File: src/rtl/fetch_unit.sv
// Fetch stage: owns the PC, issues to instruction memory, buffers returned words
// with their PCs for decode. Optional perf counters under FETCH_PERF_EN.
module fetch_unit #(
  parameter int unsigned DEPTH    = 4,
  parameter logic [31:0] RESET_PC = 32'h0
) (
  input  logic        clk,
  input  logic        rstn,
  output logic [31:0] imem_pc,
  input  logic [31:0] imem_instr,
  input  logic        imem_stop,
  input  logic        redirect_valid,
  input  logic [31:0] redirect_pc,
  output logic        dec_valid,
  output logic [31:0] dec_instr,
  output logic [31:0] dec_pc,
  input  logic        dec_ready,
  output logic        fetch_done
`ifdef FETCH_PERF_EN
  ,
  output logic [31:0] perf_stall_cycles,
  output logic [31:0] perf_flushes
`endif
);

  localparam int unsigned PW = (DEPTH > 1) ? $clog2(DEPTH) : 1;
  localparam int unsigned CW = PW + 1;
  localparam logic [CW-1:0] DEPTH_C = CW'(DEPTH);

  typedef struct packed {
    logic [31:0] pc;
    logic [31:0] instr;
  } fetch_entry_t;

  fetch_entry_t      mem_q [DEPTH];
  fetch_entry_t      mem_d [DEPTH];
  logic [31:0]       pc_q, pc_d;
  logic [31:0]       inflight_pc_q, inflight_pc_d;
  logic              inflight_q, inflight_d;
  logic              done_q, done_d;
  logic [PW-1:0]     rd_ptr_q, rd_ptr_d;
  logic [PW-1:0]     wr_ptr_q, wr_ptr_d;
  logic [CW-1:0]     count_q, count_d;

  logic [CW-1:0]     credit_used;
  logic              credit_full;
  logic              issue;
  logic              capture;
  logic              push;
  logic              pop;

  // The in-flight word holds a credit, so a capture can never find the FIFO full.
  always_comb begin
    credit_used = count_q + CW'(inflight_q);
    credit_full = (credit_used >= DEPTH_C);
    issue       = !redirect_valid && !done_q && !credit_full;
    capture     = inflight_q && !redirect_valid;
    push        = capture && !imem_stop;
    pop         = dec_valid && dec_ready && !redirect_valid;
  end

  assign imem_pc    = pc_q;
  assign fetch_done = done_q;
  assign dec_valid  = (count_q != '0);
  assign dec_instr  = dec_valid ? mem_q[rd_ptr_q].instr : 32'h0;
  assign dec_pc     = dec_valid ? mem_q[rd_ptr_q].pc    : 32'h0;

  always_comb begin
    pc_d          = pc_q;
    inflight_d    = issue;
    inflight_pc_d = issue ? pc_q : inflight_pc_q;
    done_d        = done_q;
    rd_ptr_d      = rd_ptr_q;
    wr_ptr_d      = wr_ptr_q;
    count_d       = count_q;
    mem_d         = mem_q;
    if (redirect_valid) begin
      pc_d     = {redirect_pc[31:2], 2'b00};
      done_d   = 1'b0;
      rd_ptr_d = '0;
      wr_ptr_d = '0;
      count_d  = '0;
    end else begin
      if (issue)
        pc_d = pc_q + 32'd4;
      if (capture && imem_stop)
        done_d = 1'b1;
      if (push) begin
        mem_d[wr_ptr_q] = '{pc: inflight_pc_q, instr: imem_instr};
        wr_ptr_d        = wr_ptr_q + PW'(1);
      end
      if (pop)
        rd_ptr_d = rd_ptr_q + PW'(1);
      case ({push, pop})
        2'b10:   count_d = count_q + CW'(1);
        2'b01:   count_d = count_q - CW'(1);
        default: count_d = count_q;
      endcase
    end
  end

  always_ff @(posedge clk) begin
    if (!rstn) begin
      pc_q          <= RESET_PC;
      inflight_q    <= 1'b0;
      inflight_pc_q <= RESET_PC;
      done_q        <= 1'b0;
      rd_ptr_q      <= '0;
      wr_ptr_q      <= '0;
      count_q       <= '0;
    end else begin
      pc_q          <= pc_d;
      inflight_q    <= inflight_d;
      inflight_pc_q <= inflight_pc_d;
      done_q        <= done_d;
      rd_ptr_q      <= rd_ptr_d;
      wr_ptr_q      <= wr_ptr_d;
      count_q       <= count_d;
    end
  end

  // Storage needs no reset: entries are only visible once count covers them.
  always_ff @(posedge clk) begin
    mem_q <= mem_d;
  end

`ifdef FETCH_PERF_EN
  logic [31:0] perf_stall_q, perf_stall_d;
  logic [31:0] perf_flush_q, perf_flush_d;

  always_comb begin
    perf_stall_d = perf_stall_q + 32'(!redirect_valid && !done_q && credit_full);
    perf_flush_d = perf_flush_q + 32'(redirect_valid);
  end

  always_ff @(posedge clk) begin
    if (!rstn) begin
      perf_stall_q <= '0;
      perf_flush_q <= '0;
    end else begin
      perf_stall_q <= perf_stall_d;
      perf_flush_q <= perf_flush_d;
    end
  end

  assign perf_stall_cycles = perf_stall_q;
  assign perf_flushes      = perf_flush_q;
`endif

endmodule
File: config.mk
export PLATFORM = asap7
export DESIGN_NAME = fetch_unit
export DESIGN_NICKNAME = d
export VERILOG_FILES = /design/src/rtl/fetch_unit.sv
export SDC_FILE = /design/constraint.sdc
export NUM_CORES = 1
export LEC_CHECK = 0
export BUFFER_PORTS_ARGS = -buffer_cell BUFx2_ASAP7_75t_R
export CAP_MARGIN = 20
export CORE_MARGIN = 0.75
export CORE_UTILIZATION = 55
export CORNER = TC
export CTS_BUF_LIST = BUFx8_ASAP7_75t_R
export CTS_CLUSTER_SIZE = 28
export DETAILED_ROUTE_END_ITERATION = 12
export PLACE_DENSITY_LB_ADDON = 0.05
export SLEW_MARGIN = 20
export SYNTH_ARGS = -nofsm -noshare
export SYNTH_HDL_FRONTEND = slang
export SYNTH_SLANG_ARGS = --single-unit
export TNS_END_PERCENT = 100
File: constraint.sdc
# times in ps, capacitances in fF
create_clock -name clk -period 400 [get_ports clk]
set_input_delay 20 -clock clk [delete_from_list [all_inputs] [get_ports clk]]
set_output_delay 20 -clock clk [all_outputs]
set_load 1 [all_outputs]
# Word level (Yosys, flattened, before mapping)
# Index checks and enable logic that the tools add are counted.
[word_totals] regBits=329 in_bits=69 output_inout_bits=98 elab_cells=60
[op_classes] addsub=6 n_lt_le_gt_ge=4 n_eq_ne=2 mux=11 bitwise_logic=4 n_reduce_logical=17
[ops] cell="256-bit bitwise mux" n=1
[ops] cell="64-bit two-way mux" n=3
[ops] cell="64-bit binary-select mux with 2-bit select" n=1
[ops] cell="64-bit demux with 2-bit select" n=1
[ops] cell="32-bit two-way mux" n=4
[ops] cell="32-bit by 3-bit adder with 32-bit output (second input constant)" n=1
[ops] cell="3-bit >= comparator (second input constant)" n=3
[ops] cell="1-bit logical AND" n=8
[ops] cell="2-bit inverter with 3-bit output" n=2
[ops] cell="3-bit one-hot mux with 2 select lines" n=1
[ops] cell="2-bit by 1-bit adder with 2-bit output (second input constant)" n=2
[ops] cell="1-bit logical NOT" n=4
[ops] cell="2-bit nonzero test" n=2
[ops] cell="3-bit by 1-bit adder with 3-bit output" n=1
[ops] cell="3-bit by 1-bit adder with 3-bit output (second input constant)" n=1
[ops] cell="3-bit by 1-bit < comparator with 1-bit output (second input constant)" n=1
[ops] cell="3-bit nonzero test" n=1
[ops] cell="3-bit by 1-bit subtractor with 3-bit output (second input constant)" n=1
[ops] cell="2-bit by 1-bit equality test with 1-bit output (second input constant)" n=1
[ops] cell="2-bit equality test (second input constant)" n=1
[ops] cell="1-bit inverter" n=2
[ops] cell="2-bit AND reduction" n=1
[ops] cell="2-bit OR reduction" n=1

# Longest topological paths before layout
# Gate-level depths: netlist (run 1).
[depth] ltp_word=6 mapped_depth=8 mapped_depth_nobuf=5

# Worst setup path before layout (run 1)
# Ideal clock, no wire load.
[synth_path] kind="reg-to-reg" startpoint="reg pc_q[7], in the netlist imem_pc[7]" endpoint="reg pc_q[27], in the netlist imem_pc[27]" setup_time_ps=20.3 arrival_time_ps=279.5 t_required_ps=379.7 path_slack_ps=100.1 stages_incl_launch_ff=8 n_path_buf=2 synth_period_minus_slack_ps=299.9 path_cell_list="DFFHQNx1 > OR4x1 > BUFx6f > OR4x1 > BUFx6f > OR4x1 > OAI21x1 > AO32x2"
[synth_via] elab_chain_cells=3
[synth_lines] item="from (decl)" line_no="37" text="logic [31:0] pc_q, pc_d;"
[synth_lines] item="from (signal assigned)" line_no="112" text="pc_q <= pc_d;"
[synth_lines] item="32-bit by 3-bit adder with 32-bit output" line_no="85" text="pc_d = pc_q + 32'd4;"
[synth_lines] item="32-bit two-way mux" line_no="84" text="if (issue)"
[synth_lines] item="32-bit two-way mux" line_no="77" text="if (redirect_valid) begin"
# No other way between the ends. The select of a mux whose other input is x is not followed.
# A chain may end at the register's enable or synchronous reset.

# Worst setup path after layout (run 1)
[layout_path] startpoint="reg rd_ptr_q[0]" endpoint="out dec_instr[30]"
[layout_via] elab_chain_cells=5
[layout_lines] item="from (decl)" line_no="41" text="logic [PW-1:0] rd_ptr_q, rd_ptr_d;"
[layout_lines] item="from (signal assigned)" line_no="116" text="rd_ptr_q <= rd_ptr_d;"
[layout_lines] item="2-bit inverter with 3-bit output (implied by the code)" line_no="65" text="assign dec_instr = dec_valid ? mem_q[rd_ptr_q].instr : 32'h0;"
[layout_lines] item="64-bit binary-select mux with 2-bit select" line_no="65"
[layout_lines] item="64-bit two-way mux (2 in a row)"
[layout_lines] item="32-bit two-way mux" line_no="65"
[layout_lines] item="to (decl)" line_no="15" text="output logic [31:0] dec_instr,"
# No other way between the ends. The select of a mux whose other input is x is not followed.

==> qor.yml, run 1 <==
run_status:
  status: "complete, no violations"
synth:
  yosys-top-cells-area: "DFFHQNx1, OA211x2, NAND2x1, OA21x2, AO21x1"
  synth-async-reset-ratio: 0
  syn_avg_cell_area_um2: 0.127
  syn_inst: 1694
  synth_top_cell_by_area: "DFFHQNx1"
  syn_area_um2: 216
  synth_top_area_frac: 0.428
  seq_area_frac_synth: 0.428
  synthFlopType: "DFFHQNx1"
  ys_types: 36
  ys.warnings.count: 1
  synth-seq-cells: 317
finish:
  final_util: 0.639
  area_growth_pct: 15.3
  ff_latch_area_um2: 92.5
  nFillCells: 2102
  final_common_cell: "BUFx2"
  antennaDiodeCount: 0
  mostFrequentLayoutCells: "BUFx2, DFFHQNx1, NAND2x1"
  instances_no_fill: 2160
  multi_input_area_um2: 106
  final_area_um2: 249
  final_nets: 2055
  drive_gt1_frac: 0.453
placement:
  dpl.hpwl_mm: 2.56
  placed_area_um2: 225
  port_buffers: 160
  gp_congestion: 0.538
  dp_cells: 1894
clock_network:
  htree_num_levels: 2
  numCtsBuffers: 39
  cts_root_buf: "BUFx8"
  cts_sinks: 317
  clk-insertion-delay-late_ps: 83
  clk_transition_reported_paths_ps: 15
  cts_tree: "done"
  clock_path_buffers: 3
routing:
  firstDrtPassIters: 4
  drt-initial-drc-count: 285
  route.m4.wl_um: 408
  num_vias: 15500
  highest-signal-layer: "M5"
  route.detailed.drc: 0
  drtAntennaViolNets: 0
  vias_per_cell: 7.16
  routed_wl_mm: 4.34
  dr_wl_m3_mm: 2.10
  wire_per_inst_um: 2.01
  wl_m2_mm: 1.73
sta:
  fin_crit_sh: 0.988
  fmax_mhz: 2530
  fin_crit_ps: 395
  setup-tns-final_ps: 0
  rsz0062_at_grt: "false"
  maxSlewViolCount: 0
  max-slew-margin-rel: 0.460
  skew_ps: 6.70
  worst_slew_pin_slew_ps: 173
  setup_viol: 0
  hold_viol_final: 0
global_routing:
  grt_pass1_vias: 14300
  grtUsageTotal: 0.115
  grt_start_max_net_pins: 113
  overflow: 0
  grt_pass1_wl_mm: 6.96
worst_setup_path:
  required_ps: 380
  end_kind: "output port"
  rr_startpoint: "imem_pc[7]"
  setup.worst_path.start_class: "flop"
  rrSetupSlack_ps: 53
  crit_type: "flop to output port"
  worstPathArrival_ps: 375
  endpoint: "dec_instr[30]"
  r2r-end: "imem_pc[29]"
  crit_fanout: 80
  startpoint: "rd_ptr_q[0]"
  worst-r2r-cell-count: 6
power_and_ir_drop:
  power_leakage_nw: 252
  power.total_mw: 2.12
  ir_drop_mv: 2.59
  p_per_area_mw_per_mm2: 8520
floorplan:
  ios: 167
  start_util: 0.554
  dieWidth_um: 21.3
  rows: 73
  core_area_um2: 390
  dieHeight_um: 21.3
  die-area_um2: 454
run:
  drv_cap: 0
worst_hold_path:
  min_from: "rstn"
  hold_class: "primary input to flop"
power by group:
part,internal [mW],switching (mW),total [mW]
registers,1.04,0.0592,1.10
logic,0.177,0.104,0.282
clock network,0.406,0.329,0.734
total,1.63,0.492,2.12
layout make-up:
type,instances,area share
Clock inverter,22,0.00398
Tie cell,4,0.000703
Inverter,170,0.0301
Clock buffer,47,0.0330
Multi-Input combinational cell,1070,0.425
Tap cell,146,0.0171
Timing Repair Buffer,384,0.118
Sequential cell,317,0.372
flip-flops by register name, summed over array words and instances, names as in the netlist:
| name | flops |
|---|---|
| inflight_q | 1 |
| fetch_done | 1 |
| count_q | 3 |
| imem_pc | 30 |
| rd_ptr_q | 2 |
| mem_q | 248 |
| wr_ptr_q | 2 |
| inflight_pc_q | 30 |
through the flow:
stage	setup slack, ps	hold slack (ps)
floorplan	100	28.2
global placement	73.0	49.3
detailed placement	72.2	49.7
CTS	14.0	0.107
global route	1.50	1.41
finish	4.76	4.11
worst min-delay path by stage:
stage / endpoint / depth (start not counted)
after floorplan: mem_q[198] / 1
after global placement: mem_q[71] / 2
after detailed placement: mem_q[199] / 2
after CTS: imem_pc[28] / 2
after global routing: imem_pc[15] / 4
final: imem_pc[28] / 2
worst max-delay path, stage by stage (launching register included):
cell and delay (ps):
DFFHQNx3 84, BUFx10 44, NAND2x1 39, OA211x2 33
OA21x2 23, BUFx2 20
repair_timing:
item	CTS	global route
endpoints found under the hold margin	160	0
endpoints found under the setup margin	0	35
gates resized for setup	0	3
setup buffers	0	1
hold buffers	196	0
cell usage after synthesis (2+ instances only):
cell,number
DFFHQNx1,317
NAND2x1,222
INVx1,168
OA211x2,168
AO21x1,150
OA21x2,145
AND2x2,137
BUFx2,129
NOR2x1,71
AOI21x1,59
AO32x1,20
OR3x1,17
AND3x1,16
OR4x1,16
XNOR2x2,9
AO22x1,7
BUFx3,5
OR2x2,5
NOR3x1,4
OAI21x1,3
OR5x1,3
XNOR2x1,3
AND4x1,2
AOI211x1,2
BUFx6f,2
INVx2,2
OA31x2,2
XOR2x2,2
metal layers:
metal,GRT usage,vias up
M7,0,-
M5,0.0214,0
M4,0.0293,125
M2,0.271,8306
M1,-,6244
M6,0,0
M3,0.237,784
logic make-up after synthesis:
kind of cell	count (synthesis)	synth area share
AND/OR/NAND/NOR	497	0.205
AO/OA/AOI/OAI	559	0.274
flip-flops	317	0.428
buffers and inverters	306	0.0815
other	1	0.000203
XOR/XNOR	14	0.0106
(Power assumes the default switching activity.)
==> run 2: changes to the inputs <==
RECOVER_POWER = 50   (was unset)
==> run 2 against run 1 <==
Against the previous run: via count grew 0.15%; largest cell class unchanged; critical path type unchanged; worst hold slack improved by 1.1 ps; critical endpoint is now dec_instr[0]; global-route usage is the same; the flow now finishes with violations (setup timing); first-iteration DRC count decreased by 0.35%; largest power group unchanged.
==> qor.yml, run 2 (same netlist as run 1, synthesis figures left out) <==
sta:
  max-slew-margin-rel: 0.161
  worst_slew_pin_slew_ps: 268
  rsz0062_at_grt: "false"
  setup_viol: 8
  skew_ps: 6.24
  hold_viol_final: 0
  holdWs_ps: 5.20
  fin_crit_sh: 1.01
  setup-tns-final_ps: -35.2
  fin_crit_ps: 406
  fmax_mhz: 2460
  maxSlewViolCount: 0
  timing.final.ws_setup_ps: -5.73
routing:
  drtAntennaViolNets: 0
  routed_wl_mm: 4.35
  firstDrtPassIters: 4
  drt-initial-drc-count: 284
  route.m4.wl_um: 394
  dr_wl_m3_mm: 2.10
  route.detailed.drc: 0
  wire_per_inst_um: 2.01
  wl_m2_mm: 1.76
  num_vias: 15500
  vias_per_cell: 7.17
power_and_ir_drop:
  power_leakage_nw: 251
  p_per_area_mw_per_mm2: 8540
  clock_power_share: 0.347
  pwr-share-comb: 0.133
  p_seq_frac: 0.520
  ir_drop_mv: 2.60
  switching_share: 0.232
  power_switching_mw: 0.493
  internal_power_mw: 1.63
  power.total_mw: 2.12
worst_setup_path:
  path_cells: "BUFx24, NAND2x1, OA211x2, OA21x2, BUFx2"
  max_stage_delay_ps: 84
  required_ps: 380
  critical_path.top_delay_family: "flip-flops"
  slowest_stage: "DFFHQNx3"
  crit_fanout: 112
  crit_type: "flop to output port"
  end_kind: "output port"
  setup.worst_path.start_class: "flop"
  critPathBufInv: 2
  worstPathArrival_ps: 386
finish:
  mostFrequentLayoutCells: "BUFx2, DFFHQNx1, NAND2x1"
  area_growth_pct: 15.1
  final_common_cell: "BUFx2"
  instances_no_fill: 2160
  final_nets: 2055
  drive_gt1_frac: 0.452
  antennaDiodeCount: 0
  multi_input_area_um2: 106
  regMostFlops: "mem_q"
  final_util: 0.638
  ff_latch_area_um2: 92.5
  nFillCells: 2104
  largest_reg_flops: 248
clock_network:
  htree_num_levels: 2
  clock_path_buffers: 3
  cts_sinks: 317
  cts_tree: "done"
  clk_transition_reported_paths_ps: 15
  clk-insertion-delay-late_ps: 83
  numCtsBuffers: 39
  cts_root_buf: "BUFx8"
floorplan:
  start_util: 0.554
  rows: 73
  dieHeight_um: 21.3
  die-area_um2: 454
  ios: 167
  core_area_um2: 390
  dieWidth_um: 21.3
global_routing:
  grt_start_max_net_pins: 113
  grt_pass1_vias: 14300
  grtUsageTotal: 0.115
  overflow: 0
  grt_pass1_wl_mm: 6.96
placement:
  dpl.hpwl_mm: 2.56
  port_buffers: 160
  dp_cells: 1894
  gp_congestion: 0.538
worst_hold_path:
  hold_class: "primary input to flop"
run_status:
  violations: "setup timing"
  status: "finished with violations"
run:
  drv_cap: 0
run 2: cell types whose count changed in the layout (fill, tap and decap cells not counted):
cell | previous run | this run
BUFx3 | 18 | 11
NAND2x1 | 220 | 221
INVx2 | 4 | 3
NAND2x2 | 3 | 2
BUFx6f | 8 | 4
INVx1 | 187 | 188
BUFx2 | 356 | 367
run 2: metal layers:
metal,global-route usage,share of wire,vias to the layer above
M3,0.237,0.48,744
M5,0.0214,0.023,0
M6,0,0,0
M4,0.0293,0.091,130
M2,0.271,0.40,8364
M1,-,-,6244
M7,0,0,-
run 2: power groups by stage:
stage               Sequential (mW)  Combinational (mW)  Clock (mW)
floorplan                      1.13               0.205           0
global placement               1.13               0.240           0
detailed placement             1.13               0.241           0
CTS                            1.10               0.281       0.742
global route                   1.11               0.296       0.775
finish                         1.10               0.282       0.735
run 2: cell type report:
type / count / share of cell area
tap: 146 / 0.0171
inverter: 170 / 0.0301
timing repair buffer: 384 / 0.117
clock buffer: 47 / 0.0331
sequential: 317 / 0.372
clock inverter: 22 / 0.00399
multi-input combinational: 1070 / 0.426
tie: 4 / 0.000704
run 2: path summary, 6_finish.rpt:
kind,start,end,slack [ps],cells after the start
hold / removal,rstn,imem_pc[28],5,2
setup / recovery,rd_ptr_q[0],dec_instr[0],-6,5
hold reg to reg,mem_q[111],mem_q[111],53,1
setup reg to reg,count_q[1],inflight_pc_q[29],30,6
run 2: stage by stage:
| stage | setup slack, ps | cell area (µm²) |
|---|---|---|
| floorplan | 100 | 216 |
| global placement | 73.0 | 225 |
| detailed placement | 72.2 | 225 |
| CTS | 14.0 | 249 |
| global route | 1.50 | 248 |
| finish | -5.73 | 248 |
run 2: timing repair:
action                     CTS  global route
hold endpoints to repair   160             0
hold buffers               196             0
setup endpoints to repair    0            35
setup buffers                0             1
resized for setup            0             3
==> run 3: changes to the inputs <==
BUFFER_PORTS_ARGS = -buffer_cell BUFx4_ASAP7_75t_R   (was -buffer_cell BUFx2_ASAP7_75t_R)
CORE_MARGIN = unset   (was 0.75)
==> run 3 against run 2 <==
Against the previous run: the run now ends clean; register-to-register slack worse by 2 ps; combinational power is 1% lower; final area grew 0.18%; die area rose by 4.7%; clock power increased by 3.1%; sequential cell count unchanged; worst setup slack gained 17 ps; worst hold slack got worse by 1.2 ps; critical path type unchanged; largest cell class unchanged.
==> qor.yml, run 3 (same netlist as run 1, synthesis figures left out) <==
floorplan:
  dieWidth_um: 21.8
  core_area_um2: 390
  die-area_um2: 476
  start_util: 0.554
  ios: 167
  dieHeight_um: 21.8
  rows: 73
global_routing:
  overflow: 0
  grt_pass1_wl_mm: 7.03
  grt_start_max_net_pins: 81
  grtUsageTotal: 0.111
  grt_pass1_vias: 14000
sta:
  setup_viol: 0
  worst_slew_pin_slew_ps: 260
  maxSlewViolCount: 0
  setup-tns-final_ps: 0
  hold_viol_final: 0
  fin_crit_ps: 389
  max-slew-margin-rel: 0.187
  fmax_mhz: 2570
  timing.final.ws_setup_ps: 11.1
  rsz0062_at_grt: "false"
  holdWs_ps: 4.03
  skew_ps: 5.75
  fin_crit_sh: 0.972
clock_network:
  cts_resized: 0
  cts_tree: "done"
  cts_sinks: 317
  cts_root_buf: "BUFx8"
  htree_num_levels: 2
  numCtsBuffers: 39
  clock_path_buffers: 3
  clk_transition_reported_paths_ps: 16
  clk-insertion-delay-late_ps: 84
routing:
  firstDrtPassIters: 4
  wl_m2_mm: 1.84
  vias_per_cell: 7.33
  wire_per_inst_um: 2.12
  route.m4.wl_um: 406
  routed_wl_mm: 4.45
  num_vias: 15400
  drt-initial-drc-count: 323
  drtAntennaViolNets: 0
  dr_wl_m3_mm: 2.10
  route.detailed.drc: 0
worst_setup_path:
  setup.worst_path.start_class: "flop"
  crit_type: "flop to output port"
  end_kind: "output port"
  crit_fanout: 80
  required_ps: 380
  worstPathArrival_ps: 369
finish:
  mostFrequentLayoutCells: "DFFHQNx1, NAND2x1, INVx1"
  area_growth_pct: 15.3
  drive_gt1_frac: 0.434
  final_area_um2: 249
  final_common_cell: "DFFHQNx1"
  regMostFlops: "mem_q"
  final_nets: 1993
  antennaDiodeCount: 0
  largest_reg_flops: 248
placement:
  gp_congestion: 0.543
  place_ws_ps: 69.7
  placed_area_um2: 230
  port_buffers: 160
  dpl.hpwl_mm: 2.69
power_and_ir_drop:
  power.total_mw: 2.14
  p_per_area_mw_per_mm2: 8600
  ir_drop_mv: 2.81
  power_leakage_nw: 257
worst_hold_path:
  hold_class: "primary input to flop"
run_status:
  status: "complete, no violations"
run:
  drv_cap: 0
[run 3: cell types whose count changed in the layout (fill, tap and decap cells not counted), sizes merged]
cell / delta
BUF: -60
CKINVDC: +1
INV: -3
[run 3: critical path, stage by stage (launching register included)]
cell and delay [ps]:
DFFHQNx3 78, BUFx6f 40, NAND2x1 39, OA211x2 33, OA21x2 22, BUFx4 23
[run 3: layout make-up]
class	instances	area [µm²]
Multi-Input combinational cell	1070	106
Tap cell	146	4.26
Sequential cell	317	92.5
Timing Repair Buffer	322	29.0
Tie cell	4	0.175
Clock inverter	20	1.15
Fill cell	2142	141
Inverter	170	7.46
Clock buffer	49	8.57
[run 3: timing repair]
item | CTS | global route
hold endpoints to repair | 160 | 9
hold buffers | 126 | 8
setup buffers | 0 | 0
[run 3: through the flow]
stage	utilization	std cells
global route	0.639	2098
detailed placement	0.590	1895
finish	0.639	2098
floorplan	-	1697
global placement	0.590	1895
CTS	0.638	2090
[run 3: power breakdown]
part	internal (mW)	switching, mW
clock	0.423	0.336
sequential	1.04	0.0598
combinational	0.176	0.101
total	1.64	0.497
[run 3: worst paths after layout]
check	from	endpoint	slack (ps)	cells past startpoint
worst min register to register	mem_q[101]	mem_q[101]	53	1
worst max register to register	count_q[0]	inflight_pc_q[13]	28	6
worst max-delay path	rd_ptr_q[0]	dec_instr[18]	11	5
worst min-delay path	redirect_pc[31]	imem_pc[31]	4	4
[run 3: layer usage]
layer / GRT usage / part of all wire
M7: 0 / 0
M6: 0 / 0
M5: 0.0217 / 0.024
M2: 0.271 / 0.41
M4: 0.0339 / 0.091
M3: 0.218 / 0.47
